==> config.mk <==
export PLATFORM = ihp-sg13g2
export DESIGN_NAME = i2c_slave
export DESIGN_NICKNAME = d
export VERILOG_FILES = /design/src/rtl/i2c_slave.sv
export SDC_FILE = /design/constraint.sdc
export NUM_CORES = 1
export LEC_CHECK = 0
export CORE_MARGIN = 22
export CORE_UTILIZATION = 62
export CTS_CLUSTER_SIZE = 6
export DETAILED_ROUTE_END_ITERATION = 8
export DONT_BUFFER_PORTS = 1
export HOLD_SLACK_MARGIN = 0.15
export MAX_ROUTING_LAYER = Metal4
export PLACE_DENSITY = 0.86
export SLEW_MARGIN = 20
export SYNTH_ARGS = -nofsm -noshare
export SYNTH_HDL_FRONTEND = slang
export SYNTH_SLANG_ARGS = --single-unit
==> constraint.sdc <==
create_clock -name clk -period 1.6 [get_ports clk]
set_input_delay 0.08 -clock clk [delete_from_list [all_inputs] [get_ports clk]]
set_output_delay 0.08 -clock clk [all_outputs]
set_load 0.05 [all_outputs]
==> src/rtl/i2c_slave.sv <==
// i2c_slave: 7-bit addressed I2C target, byte-wide receive and transmit.
// SCL/SDA are oversampled by clk; SDA is driven open-drain via sda_oe.
// SCL is only observed, never stretched.
module i2c_slave #(
    parameter logic [6:0] SLAVE_ADDR = 7'b1100101
) (
    input  logic       clk,
    input  logic       rs,
    input  logic       scl,
    input  logic       sda,
    output logic       sda_oe,
    output logic [7:0] rx_data,
    output logic       rx_valid,
    input  logic [7:0] tx_data,
    output logic       tx_req,
    output logic       rw_flag,
    output logic       busy,
    output logic       stop_det
);

    typedef enum logic [2:0] {
        ST_IDLE     = 3'd0,
        ST_ADDR     = 3'd1,
        ST_ADDR_ACK = 3'd2,
        ST_RX       = 3'd3,
        ST_RX_ACK   = 3'd4,
        ST_TX       = 3'd5,
        ST_TX_ACK   = 3'd6
    } state_e;

    // Synchroniser stages plus one history flop per pin.
    logic scl_s1_q, scl_s2_q, scl_h_q;
    logic sda_s1_q, sda_s2_q, sda_h_q;

    // Protocol state.
    state_e     state_q;
    logic [2:0] bit_cnt_q;
    logic [6:0] shift_q;
    logic       byte_done_q;
    logic       mst_ack_q;

    // Registered outputs.
    logic       sda_oe_q;
    logic [7:0] rx_data_q;
    logic       rx_valid_q;
    logic       tx_req_q;
    logic       rw_q;
    logic       busy_q;
    logic       stop_det_q;

    // Decoded bus events on the synchronised levels.
    logic       scl_rise_s;
    logic       scl_fall_s;
    logic       start_s;
    logic       stop_s;
    logic [7:0] rx_byte_d;

    assign scl_rise_s = scl_s2_q & ~scl_h_q;
    assign scl_fall_s = ~scl_s2_q & scl_h_q;
    // Conditions are qualified with the current synchronised SCL so that an
    // SDA change arriving together with an SCL fall is not taken as START/STOP.
    assign start_s    = scl_s2_q & sda_h_q & ~sda_s2_q;
    assign stop_s     = scl_s2_q & ~sda_h_q & sda_s2_q;
    // Byte as it stands once the bit currently on SDA is shifted in.
    assign rx_byte_d  = {shift_q, sda_s2_q};

    // Bring SCL/SDA into the clk domain; reset to the idle-bus level (high)
    // so that leaving reset never looks like a START or STOP.
    always_ff @(posedge clk or negedge rs) begin
        if (!rs) begin
            scl_s1_q <= 1'b1;
            scl_s2_q <= 1'b1;
            scl_h_q  <= 1'b1;
            sda_s1_q <= 1'b1;
            sda_s2_q <= 1'b1;
            sda_h_q  <= 1'b1;
        end else begin
            scl_s1_q <= scl;
            scl_s2_q <= scl_s1_q;
            scl_h_q  <= scl_s2_q;
            sda_s1_q <= sda;
            sda_s2_q <= sda_s1_q;
            sda_h_q  <= sda_s2_q;
        end
    end

    // Protocol FSM: samples SDA on SCL rises, changes SDA drive only on SCL
    // falls; START/STOP take precedence over any SCL edge in the same clk.
    always_ff @(posedge clk or negedge rs) begin
        if (!rs) begin
            state_q     <= ST_IDLE;
            bit_cnt_q   <= 3'd0;
            shift_q     <= 7'd0;
            byte_done_q <= 1'b0;
            mst_ack_q   <= 1'b0;
            sda_oe_q    <= 1'b0;
            rx_data_q   <= 8'h00;
            rx_valid_q  <= 1'b0;
            tx_req_q    <= 1'b0;
            rw_q        <= 1'b0;
            busy_q      <= 1'b0;
            stop_det_q  <= 1'b0;
        end else begin
            rx_valid_q <= 1'b0;
            tx_req_q   <= 1'b0;
            stop_det_q <= 1'b0;
            if (start_s) begin
                // A (repeated) START always restarts address reception.
                state_q     <= ST_ADDR;
                bit_cnt_q   <= 3'd0;
                byte_done_q <= 1'b0;
                sda_oe_q    <= 1'b0;
                busy_q      <= 1'b0;
            end else if (stop_s) begin
                state_q     <= ST_IDLE;
                bit_cnt_q   <= 3'd0;
                byte_done_q <= 1'b0;
                sda_oe_q    <= 1'b0;
                busy_q      <= 1'b0;
                stop_det_q  <= busy_q;
            end else begin
                case (state_q)
                    ST_IDLE: begin
                        sda_oe_q <= 1'b0;
                    end
                    ST_ADDR: begin
                        if (scl_rise_s) begin
                            shift_q   <= rx_byte_d[6:0];
                            bit_cnt_q <= bit_cnt_q + 3'd1;
                            if (bit_cnt_q == 3'd7) begin
                                if (rx_byte_d[7:1] == SLAVE_ADDR) begin
                                    rw_q        <= rx_byte_d[0];
                                    busy_q      <= 1'b1;
                                    byte_done_q <= 1'b1;
                                end else begin
                                    // Not for us: stay off the bus until next START.
                                    state_q  <= ST_IDLE;
                                    sda_oe_q <= 1'b0;
                                end
                            end
                        end else if (scl_fall_s && byte_done_q) begin
                            byte_done_q <= 1'b0;
                            sda_oe_q    <= 1'b1;
                            state_q     <= ST_ADDR_ACK;
                        end
                    end
                    ST_ADDR_ACK: begin
                        // ACK is held through the 9th high phase; act on its fall.
                        if (scl_fall_s) begin
                            bit_cnt_q <= 3'd0;
                            if (rw_q) begin
                                shift_q  <= tx_data[6:0];
                                sda_oe_q <= ~tx_data[7];
                                tx_req_q <= 1'b1;
                                state_q  <= ST_TX;
                            end else begin
                                sda_oe_q <= 1'b0;
                                state_q  <= ST_RX;
                            end
                        end
                    end
                    ST_RX: begin
                        if (scl_rise_s) begin
                            shift_q   <= rx_byte_d[6:0];
                            bit_cnt_q <= bit_cnt_q + 3'd1;
                            if (bit_cnt_q == 3'd7) begin
                                rx_data_q   <= rx_byte_d;
                                rx_valid_q  <= 1'b1;
                                byte_done_q <= 1'b1;
                            end
                        end else if (scl_fall_s && byte_done_q) begin
                            byte_done_q <= 1'b0;
                            sda_oe_q    <= 1'b1;
                            state_q     <= ST_RX_ACK;
                        end
                    end
                    ST_RX_ACK: begin
                        if (scl_fall_s) begin
                            sda_oe_q  <= 1'b0;
                            bit_cnt_q <= 3'd0;
                            state_q   <= ST_RX;
                        end
                    end
                    ST_TX: begin
                        if (scl_rise_s) begin
                            bit_cnt_q <= bit_cnt_q + 3'd1;
                            if (bit_cnt_q == 3'd7) begin
                                byte_done_q <= 1'b1;
                            end
                        end else if (scl_fall_s) begin
                            if (byte_done_q) begin
                                // Hand SDA to the master for its ACK/NACK.
                                byte_done_q <= 1'b0;
                                sda_oe_q    <= 1'b0;
                                state_q     <= ST_TX_ACK;
                            end else begin
                                sda_oe_q <= ~shift_q[6];
                                shift_q  <= {shift_q[5:0], 1'b0};
                            end
                        end
                    end
                    ST_TX_ACK: begin
                        if (scl_rise_s) begin
                            if (sda_s2_q) begin
                                // NACK ends the read; SDA is already released.
                                mst_ack_q <= 1'b0;
                                sda_oe_q  <= 1'b0;
                                busy_q    <= 1'b0;
                                state_q   <= ST_IDLE;
                            end else begin
                                mst_ack_q <= 1'b1;
                            end
                        end else if (scl_fall_s && mst_ack_q) begin
                            mst_ack_q <= 1'b0;
                            bit_cnt_q <= 3'd0;
                            shift_q   <= tx_data[6:0];
                            sda_oe_q  <= ~tx_data[7];
                            tx_req_q  <= 1'b1;
                            state_q   <= ST_TX;
                        end
                    end
                    default: begin
                        state_q     <= ST_IDLE;
                        bit_cnt_q   <= 3'd0;
                        byte_done_q <= 1'b0;
                        sda_oe_q    <= 1'b0;
                        busy_q      <= 1'b0;
                    end
                endcase
            end
        end
    end

    assign sda_oe   = sda_oe_q;
    assign rx_data  = rx_data_q;
    assign rx_valid = rx_valid_q;
    assign tx_req   = tx_req_q;
    assign rw_flag  = rw_q;
    assign busy     = busy_q;
    assign stop_det = stop_det_q;

endmodule

==> reports/qor.csv, run 1 <==
metric,value,unit
status,"complete, no violations",
DRC Markers,0,
syn_nets,207,
post-synthesis sequential area ratio,0.499,
"most common cell after layout, fill and taps aside",dfrbpq_1,
Layout Utilization,0.715,
uppermost routed layer,Metal4,
DP Wirelength,4420,µm
RSZ-0062 raised after global routing,false,
layout cell share with drive strength beyond 1,0.0644,
antenna-violating nets left,0,
Fin. Hold Viols,0,
DRT Metal2 WL,3110,µm
R2R setup slack,0.21,ns
die width,118,µm
Die Y,118,µm
Reg area,0.00171,mm²
Setup TNS,0,ns
Ports,26,
CTS max path bufs,2,
most frequent cells in the layout,"dfrbpq_1, mux2_1, buf_1",
"Data arrival, critical path",1.49,ns
PD cells,669,mW/mm²
Tap Count,0,
Mapped Area,0.00343,mm²
Max Fclk,722,MHz
port bufs,0,
Final nets,242,
DRC marker count from the first detailed-route iteration,166,
Slew headroom,0.882,
fin crit share,0.866,
First-pass DRT Iterations,4,
maximum VDD drop,0.00616,V
critical path class,reg -> reg,
area of the multi-input gates,0.00153,mm²
Least-Margin Pin Slew,0.297,ns
P&R area growth vs syn,10.6,%
Syn Area/Cell,17.6,µm²
length of routed Metal3 wiring,2680,µm
Total Power,2.54,mW
Initial Util,0.647,
core area,0.00531,mm²
CP Capture Type,register,
Congestion Overflow GR,0,
startpoint types,register,
final worst slack,0.215,ns
Die ar.,0.0140,mm²
fillers,230,
Yosys warnings,1,
Via density,6.71,
Static Leak,119,nW
fin. max-slew vios,0,
crit-path max FO,7,
maxcap violations,0,
max-fanout violation count,0,
CTS buffer count,9,
overall routing resource usage,0.0884,
TritonCTS clock tree,done,
Num Clock Sinks,35,
CTS Root Cell,buf_4,
Synth Register Bits,35,
cell count after synthesis,195,
Critical Path RT,1.70,ns
final wirelength,6140,µm
pre-CTS WS,0.266,ns
global-route wire length before repair,9630,µm
initial antenna violation count,0,
"Setup Fix Bufs, Post-CTS",0,
Rows,19,
largest net degree at the start of global routing,36,
"Clk Latency, worst-skew pair",0.22,ns
# diodes,0,
clock-pin slew on the worst setup and hold paths,0.05,ns
minimum clock period,1.39,ns
DR WL Metal4,342,µm
htree depth,3,
Final Wtd Congestion,0.634,
Setup Skew,0.00682,ns
routed vias,1564,
routed length per placed instance,26.3,µm
post-synth cell types,31,
number of global-route vias before repair,1511,
Hold Path Class,in -> reg,
"Setup violations, final",0,
-- layer usage --
| metal | up-vias | GRT usage |
|---|---|---|
| Metal5 | - | - |
| Metal4 | 0 | 0.00274 |
| Metal3 | 61 | 0.0949 |
| Metal2 | 718 | 0.165 |
| Metal1 | 785 | - |
-- what timing repair did --
action	4_1_cts	5_1_grt
resized for setup	0	0
hold endpoints to repair	44	0
hold buffers	10	0
-- power breakdown --
part	internal (mW)	switching (mW)	total, mW
clock network	0.215	0.209	0.424
registers	1.36	0.102	1.47
logic	0.320	0.330	0.650
total	1.90	0.641	2.54
-- area by class of cell --
type / count / area share
Inverter: 11 / 0.0158
Sequential cell: 35 / 0.452
Clock inverter: 5 / 0.00717
Timing Repair Buffer: 34 / 0.0893
Multi-Input combinational cell: 139 / 0.402
Clock buffer: 9 / 0.0344
-- cells in the mapped netlist (all sizes together) --
cell type | instances | area share
or2 | 1 | 0.0026
a22oi | 3 | 0.0095
o21ai | 17 | 0.045
nand3 | 6 | 0.016
a221oi | 4 | 0.017
a21o | 1 | 0.0037
buf | 10 | 0.039
xnor2 | 1 | 0.0042
nor4 | 2 | 0.0095
nand4 | 4 | 0.013
nand2 | 15 | 0.032
nor2 | 18 | 0.038
xor2 | 1 | 0.0042
nand2b | 3 | 0.011
and4 | 2 | 0.0085
and2 | 4 | 0.011
dfrbpq | 35 | 0.50
inv | 11 | 0.017
nor3 | 8 | 0.021
a21oi | 15 | 0.040
or3 | 1 | 0.0037
and3 | 1 | 0.0037
mux2 | 25 | 0.13
nor2b | 7 | 0.020
-- stage by stage --
step                hold slack [ns]  instances  cell area [µm²]
finish                        0.173        233             3800
global route                  0.180        233             3800
detailed placement            0.133        203             3430
floorplan                     0.131        195             3430
CTS                           0.174        227             3750
global placement              0.132        203             3430
-- cells by family (layout without fill, tap and decap cells) --
group	after synthesis	after routing	synth area share
simple gates	72	72	0.189
compound gates	40	40	0.115
flops	35	35	0.499
mux	25	25	0.133
buf+inv	21	59	0.0565
xor+xnor	2	2	0.00845
-- state kept, by name, summed over array words and instances, names as in the netlist, 3 cells and up --
register / flops
rx_data: 8
state_q: 3
bit_cnt_q: 3
shift_q: 7
-- worst paths after layout --
path                       startpoint  cells past startpoint          to
max                        state_q[1]                      7  state_q[0]
min                        tx_data[7]                      4      sda_oe
max reg2reg                state_q[1]                      7  state_q[0]
min reg2reg                  sda_s1_q                      0    sda_s2_q
max in group asynchronous          rs                      4  rx_data[5]
min in group asynchronous          rs                      3  shift_q[6]
-- critical path, stage by stage (launching register included) --
cell	delay (ns)
dfrbpq_1	0.23
buf_2	0.13
nor2b_1	0.15
nand3_1	0.16
nor3_1	0.18
nor4_2	0.09
o21ai_1	0.12
mux2_1	0.21
Power figures use the tool's default switching activity.
==> run 2, diff against run 1 <==
CAP_MARGIN = 20   (was not set)
CTS_BUF_LIST = sg13g2_buf_8 sg13g2_buf_16   (was not set)
GPL_TIMING_DRIVEN = 0   (was not set)
==> run 2 against run 1 <==
Effect of this change: total power rose by 14%; fmax fell by 11%; core utilization rose by 5.2 points; hold slack improved by 0.019 ns; final area rose by 7.3%; global-route usage rose by 0.73 points; worst setup slack got worse by 0.18 ns; routed wire length rose by 19%; combinational power rose by 18%; critical endpoint is now shift_q[5].
==> reports/qor.csv, run 2 (synthesis results as in run 1) <==
metric,value,unit,change
Slew headroom,0.881,,-0.00111
overall routing resource usage,0.0957,,+0.00730
critical path class,reg -> reg,,
"most common cell after layout, fill and taps aside",dfrbpq_1,,
crit path from,sda_h_q,,
crit-path max FO,8,,+1
First-pass DRT Iterations,4,,unchanged
CTS buffer count,9,,unchanged
Critical Path RT,1.65,ns,-0.05 ns
R2R setup slack,0.04,ns,-0.18 ns
Setup Skew,0.00272,ns,-0.00410 ns
layout cell share with drive strength beyond 1,0.117,,+0.0530
number of global-route vias before repair,1547,,+2.4%
routed vias,1703,,+8.9%
Max Fclk,640,MHz,-11%
hold_sp,sda_s1_q,,
Static Leak,114,nW,-4.2%
TritonCTS clock tree,done,,
Hold Path Class,reg -> reg,,
largest net degree at the start of global routing,36,,unchanged
CTS Root Cell,buf_8,,
port bufs,0,,unchanged
reg-to-reg startpoint,sda_h_q,,
CTS max path bufs,2,,unchanged
switching portion of total power,0.255,,+0.00234
Die ar.,0.0140,mm²,unchanged
die width,118,µm,unchanged
Seq pwr share,0.503,,-0.074
routed length per placed instance,29.7,µm,+13%
max FFs per register,8,,unchanged
"Data arrival, critical path",1.61,ns,+0.12 ns
fin. max-slew vios,0,,unchanged
minimum clock period,1.56,ns,+0.176 ns
DRC marker count from the first detailed-route iteration,233,,+40%
logic gate share of total power,0.265,,+0.009
CP Capture Type,register,,
hold_ws,0.191,ns,+0.0185 ns
Initial Util,0.647,,unchanged
status,"complete, no violations",,
maximum VDD drop,0.00424,V,-31%
DRC Markers,0,,unchanged
startpoint types,register,,
Via density,6.89,,+2.7%
Psw,738,µW,+15%
"most used cell, CP",buf_2,,
Num Clock Sinks,35,,unchanged
clock share of power,0.232,,+0.065
P&R area growth vs syn,18.6,%,
Final Wtd Congestion,0.624,,-1.5%
clock-pin slew on the worst setup and hold paths,0.03,ns,-0.02 ns
Critical Path End,shift_q[5],,
Ports,26,,unchanged
"slowest stage delay, CP",0.20,ns,-0.03 ns
r2r worst-path depth,9,,+2
# diodes,0,,unchanged
global-route wire length before repair,10500,µm,+9.0%
"Setup violations, final",0,,unchanged
fin crit share,0.976,,+0.110
CP max-delay cell,xnor2_1,,
most frequent cells in the layout,"dfrbpq_1, buf_1, mux2_1",,
final wirelength,7320,µm,+19%
Final nets,256,,+5.8%
maxcap violations,0,,unchanged
Layout Cells excl Fill,247,,+6.0%
antenna-violating nets left,0,,unchanged
worst flop-to-flop path endpoint,shift_q[5],,
Congestion Overflow GR,0,,unchanged
Die Y,118,µm,unchanged
dpl cells,206,,+1.5%
DP Wirelength,4570,µm,+3.4%
Fin. Hold Viols,0,,unchanged
initial antenna violation count,0,,unchanged
Rows,19,,unchanged
Least-Margin Pin Slew,0.300,ns,+0.00278 ns
Tap Count,0,,unchanged
core area,0.00531,mm²,unchanged
"Clk Latency, worst-skew pair",0.17,ns,-0.05 ns
PD cells,711,mW/mm²,+6.3%
max-fanout violation count,0,,unchanged
htree depth,3,,unchanged
internal power,2.16,mW,+14%
worst path cell trace,"buf_2, buf_2, xnor2_1, nor2_1, buf_2, buf_1, a221oi_1, buf_4, mux2_1",,
hold path depth,0,,-4
==> run 2: per-stage QoR <==
| stage | cell area, µm² | util | power, mW | setup TNS [ns] | setup slack [ns] |
|---|---|---|---|---|---|
| 6_report | 4070 | 0.767 | 2.90 | 0 | 0.0385 |
| 5_1_grt | 4070 | 0.767 | 3.00 | -0.424 | -0.0511 |
| 4_1_cts | 3930 | 0.741 | 2.84 | 0 | 0.0529 |
| 3_5_place_dp | 3510 | 0.662 | 2.13 | 0 | 0.0138 |
| 3_3_place_gp | 3430 | 0.647 | 2.07 | 0 | 0.218 |
| 2_1_floorplan | 3430 | - | 1.97 | 0 | 0.416 |
==> run 2: worst min path at each step <==
stage,endpoint,slack (ns)
after floorplan,scl_s1_q,0.13
after global placement,scl_s1_q,0.13
after detailed placement,sda_s1_q,0.13
after CTS,sda_s2_q,0.19
after global routing,sda_s2_q,0.20
final,sda_s2_q,0.19
==> run 2: cell type report <==
type                       count  area [µm²]
fill                         184        1240
sequential                    35        1710
clock buffer                   9         212
clock inverter                 5        27.2
timing repair buffer          38         383
multi-input combinational    139        1540
buffer                        10         140
inverter                      11        59.9
==> run 2: critical path, delay by kind of cell (launching register included) <==
family	cells	cell delay [ns]
muxes	1	0.16
buffers and inverters	5	0.64
xor gates and xnor gates	1	0.20
DFF	1	0.17
and+or+nand+nor	1	0.13
AOI/OAI and AO/OA	1	0.14
==> run 2: metal layers <==
metal / track usage / wire length [µm]
Metal5: - / 0
Metal3: 0.0956 / 3020
Metal4: 0.000686 / 756
Metal2: 0.191 / 3550
==> run 2: repair_timing <==
action                                  4_1_cts  5_1_grt
setup buffers                                 1       10
pin swaps                                     0        1
endpoints found under the setup margin        8       13
hold buffers                                 10        0
hold endpoints to repair                     44        0
gates resized for setup                       1        6
==> run 2: power by group through the flow <==
stage	logic, mW	clock network [mW]	registers, mW
2_1_floorplan	0.536	0	1.44
3_3_place_gp	0.617	0	1.45
3_5_place_dp	0.665	0	1.46
4_1_cts	0.719	0.669	1.45
5_1_grt	0.818	0.712	1.47
6_report	0.767	0.672	1.46
==> run 3, diff against run 2 <==
CAP_MARGIN = not set   (was 20)
RECOVER_POWER = 100   (was not set)
==> run 3 against run 2 <==
Effect of this change: cell count did not move; sequential power barely moved; highest routed layer unchanged; clock power barely moved; via count rose by 1.1%; count of clock-buffer cells in the layout did not move; sequential share of layout area rose by 0.17 points; core utilization fell by 0.31 points; register-to-register slack barely moved; total power fell by 0.17%; hold slack barely moved.
==> reports/qor.csv, run 3 (synthesis results as in run 1) <==
metric,value,unit,change
hold_ws,0.191,ns,-0.00000100 ns
crit-path max FO,8,,unchanged
Ports,26,,unchanged
Num Clock Sinks,35,,unchanged
Critical Path RT,1.65,ns,about the same
Post-DP Area,0.00351,mm²,unchanged
minimum clock period,1.55,ns,-0.00925 ns
Tap Count,0,,unchanged
fillers,185,,+0.54%
CTS Root Cell,buf_8,,
"most common cell after layout, fill and taps aside",dfrbpq_1,,
Die Y,118,µm,unchanged
Fin. Hold Viols,0,,unchanged
Reg area,0.00171,mm²,unchanged
htree depth,3,,unchanged
status,"complete, no violations",,
crit path from,scl_s2_q,,
area of the multi-input gates,0.00153,mm²,-0.35%
hold_sp,sda_s1_q,,
"Setup violations, final",0,,unchanged
number of global-route vias before repair,1547,,unchanged
max-fanout violation count,0,,unchanged
First-pass DRT Iterations,4,,unchanged
length of routed Metal3 wiring,3030,µm,+0.26%
CTS buffer count,9,,unchanged
routed length per placed instance,29.6,µm,about the same
Initial Util,0.647,,unchanged
Via density,6.97,,+1.1%
maximum VDD drop,0.00422,V,-0.54%
port bufs,0,,unchanged
fin. max-slew vios,0,,unchanged
clock-pin slew on the worst setup and hold paths,0.03,ns,about the same
Hold Path Class,reg -> reg,,
antenna-violating nets left,0,,unchanged
Final Wtd Congestion,0.624,,unchanged
overall routing resource usage,0.0957,,unchanged
post-route cell area,0.00406,mm²,-0.40%
Max Fclk,644,MHz,+0.60%
Die ar.,0.0140,mm²,unchanged
DRT Metal2 WL,3590,µm,+1.2%
maxcap violations,0,,unchanged
P&R area growth vs syn,18.1,%,
TritonCTS clock tree,done,,
die width,118,µm,unchanged
pre-CTS WS,0.0138,ns,unchanged
layout cell share with drive strength beyond 1,0.101,,-0.0162
Total Power,2.89,mW,-0.17%
CTS max path bufs,2,,unchanged
Final nets,256,,unchanged
core area,0.00531,mm²,unchanged
Static Leak,114,nW,+0.60%
final worst slack,0.0477,ns,+0.00925 ns
startpoint types,register,,
global-route wire length before repair,10500,µm,unchanged
most frequent cells in the layout,"dfrbpq_1, buf_1, mux2_1",,
Setup TNS,0,ns,unchanged
grt Metal2 use,0.191,,unchanged
PD cells,713,mW/mm²,+0.23%
Setup Skew,0.00255,ns,-0.000173 ns
dpl cells,206,,unchanged
fin crit share,0.970,,-0.00578
Least-Margin Pin Slew,0.299,ns,-0.000144 ns
"Data arrival, critical path",1.60,ns,about the same
Rows,19,,unchanged
DP Wirelength,4570,µm,unchanged
routed vias,1721,,+1.1%
critical path class,reg -> reg,,
reg-to-reg startpoint,scl_s2_q,,
final wirelength,7320,µm,about the same
Layout Cells excl Fill,247,,unchanged
DR WL Metal4,702,µm,-7.1%
"Clk Latency, worst-skew pair",0.17,ns,about the same
Congestion Overflow GR,0,,unchanged
largest net degree at the start of global routing,36,,unchanged
initial antenna violation count,0,,unchanged
Slew headroom,0.881,,about the same
DRC Markers,0,,unchanged
max FFs per register,8,,unchanged
busiest grt layer,Metal2,,
GR Layer Usage Metal3,0.0956,,unchanged
DRC marker count from the first detailed-route iteration,196,,-16%
GRT Metal4 Usage,0.000686,,unchanged
Layout Utilization,0.764,,-0.00308
# diodes,0,,unchanged
CP Capture Type,register,,
-- run 3: changes by cell type in the layout (fill, tap and decap cells not counted) --
cell / change
nand2b_1: +1
nand2b_2: -1
buf_2: -2
buf_1: +3
buf_4: -1
-- run 3: final timing paths --
path                       depth (start not counted)  slack (ns)    endpoint
max                                                9        0.05  state_q[0]
min                                                0        0.19    sda_s2_q
max reg2reg                                        9        0.05  state_q[0]
min reg2reg                                        0        0.19    sda_s2_q
max in group asynchronous                          4        0.49  rx_data[6]
min in group asynchronous                          2        0.56  state_q[0]
-- run 3: report_power, final --
part	internal, mW	total, mW	switching [mW]
clock network	0.422	0.672	0.251
logic	0.361	0.762	0.401
registers	1.37	1.46	0.0897
total	2.15	2.89	0.741
-- run 3: layout make-up --
class	instances	share of cell area
sequential	35	0.423
multi-input combinational	139	0.377
timing repair buffer	38	0.0944
clock buffer	9	0.0523
buffer	10	0.0318
inverter	11	0.0148
clock inverter	5	0.00671
-- run 3: metal layers --
layer | vias up | part of all wire
Metal1 | 818 | -
Metal3 | 114 | 0.41
Metal4 | 0 | 0.096
Metal2 | 789 | 0.49
Metal5 | - | 0
-- run 3: repair_timing --
| item | CTS | global route |
|---|---|---|
| setup buffers | 1 | 10 |
| endpoints found under the setup margin | 8 | 13 |
| gates resized for setup | 1 | 6 |
| pin swaps | 0 | 1 |
| endpoints found under the hold margin | 44 | 0 |
| hold buffers | 10 | 0 |
| gates cloned | 0 | 0 |
-- run 3: critical path, cell delays in order, from the launching register on --
cell and delay, ns:
dfrbpq_1 0.21, buf_16 0.09, buf_2 0.12, nand2b_1 0.19, o21ai_1 0.15, a221oi_1 0.13, nor4_2 0.22, o21ai_1 0.09
buf_4 0.10, mux2_1 0.14
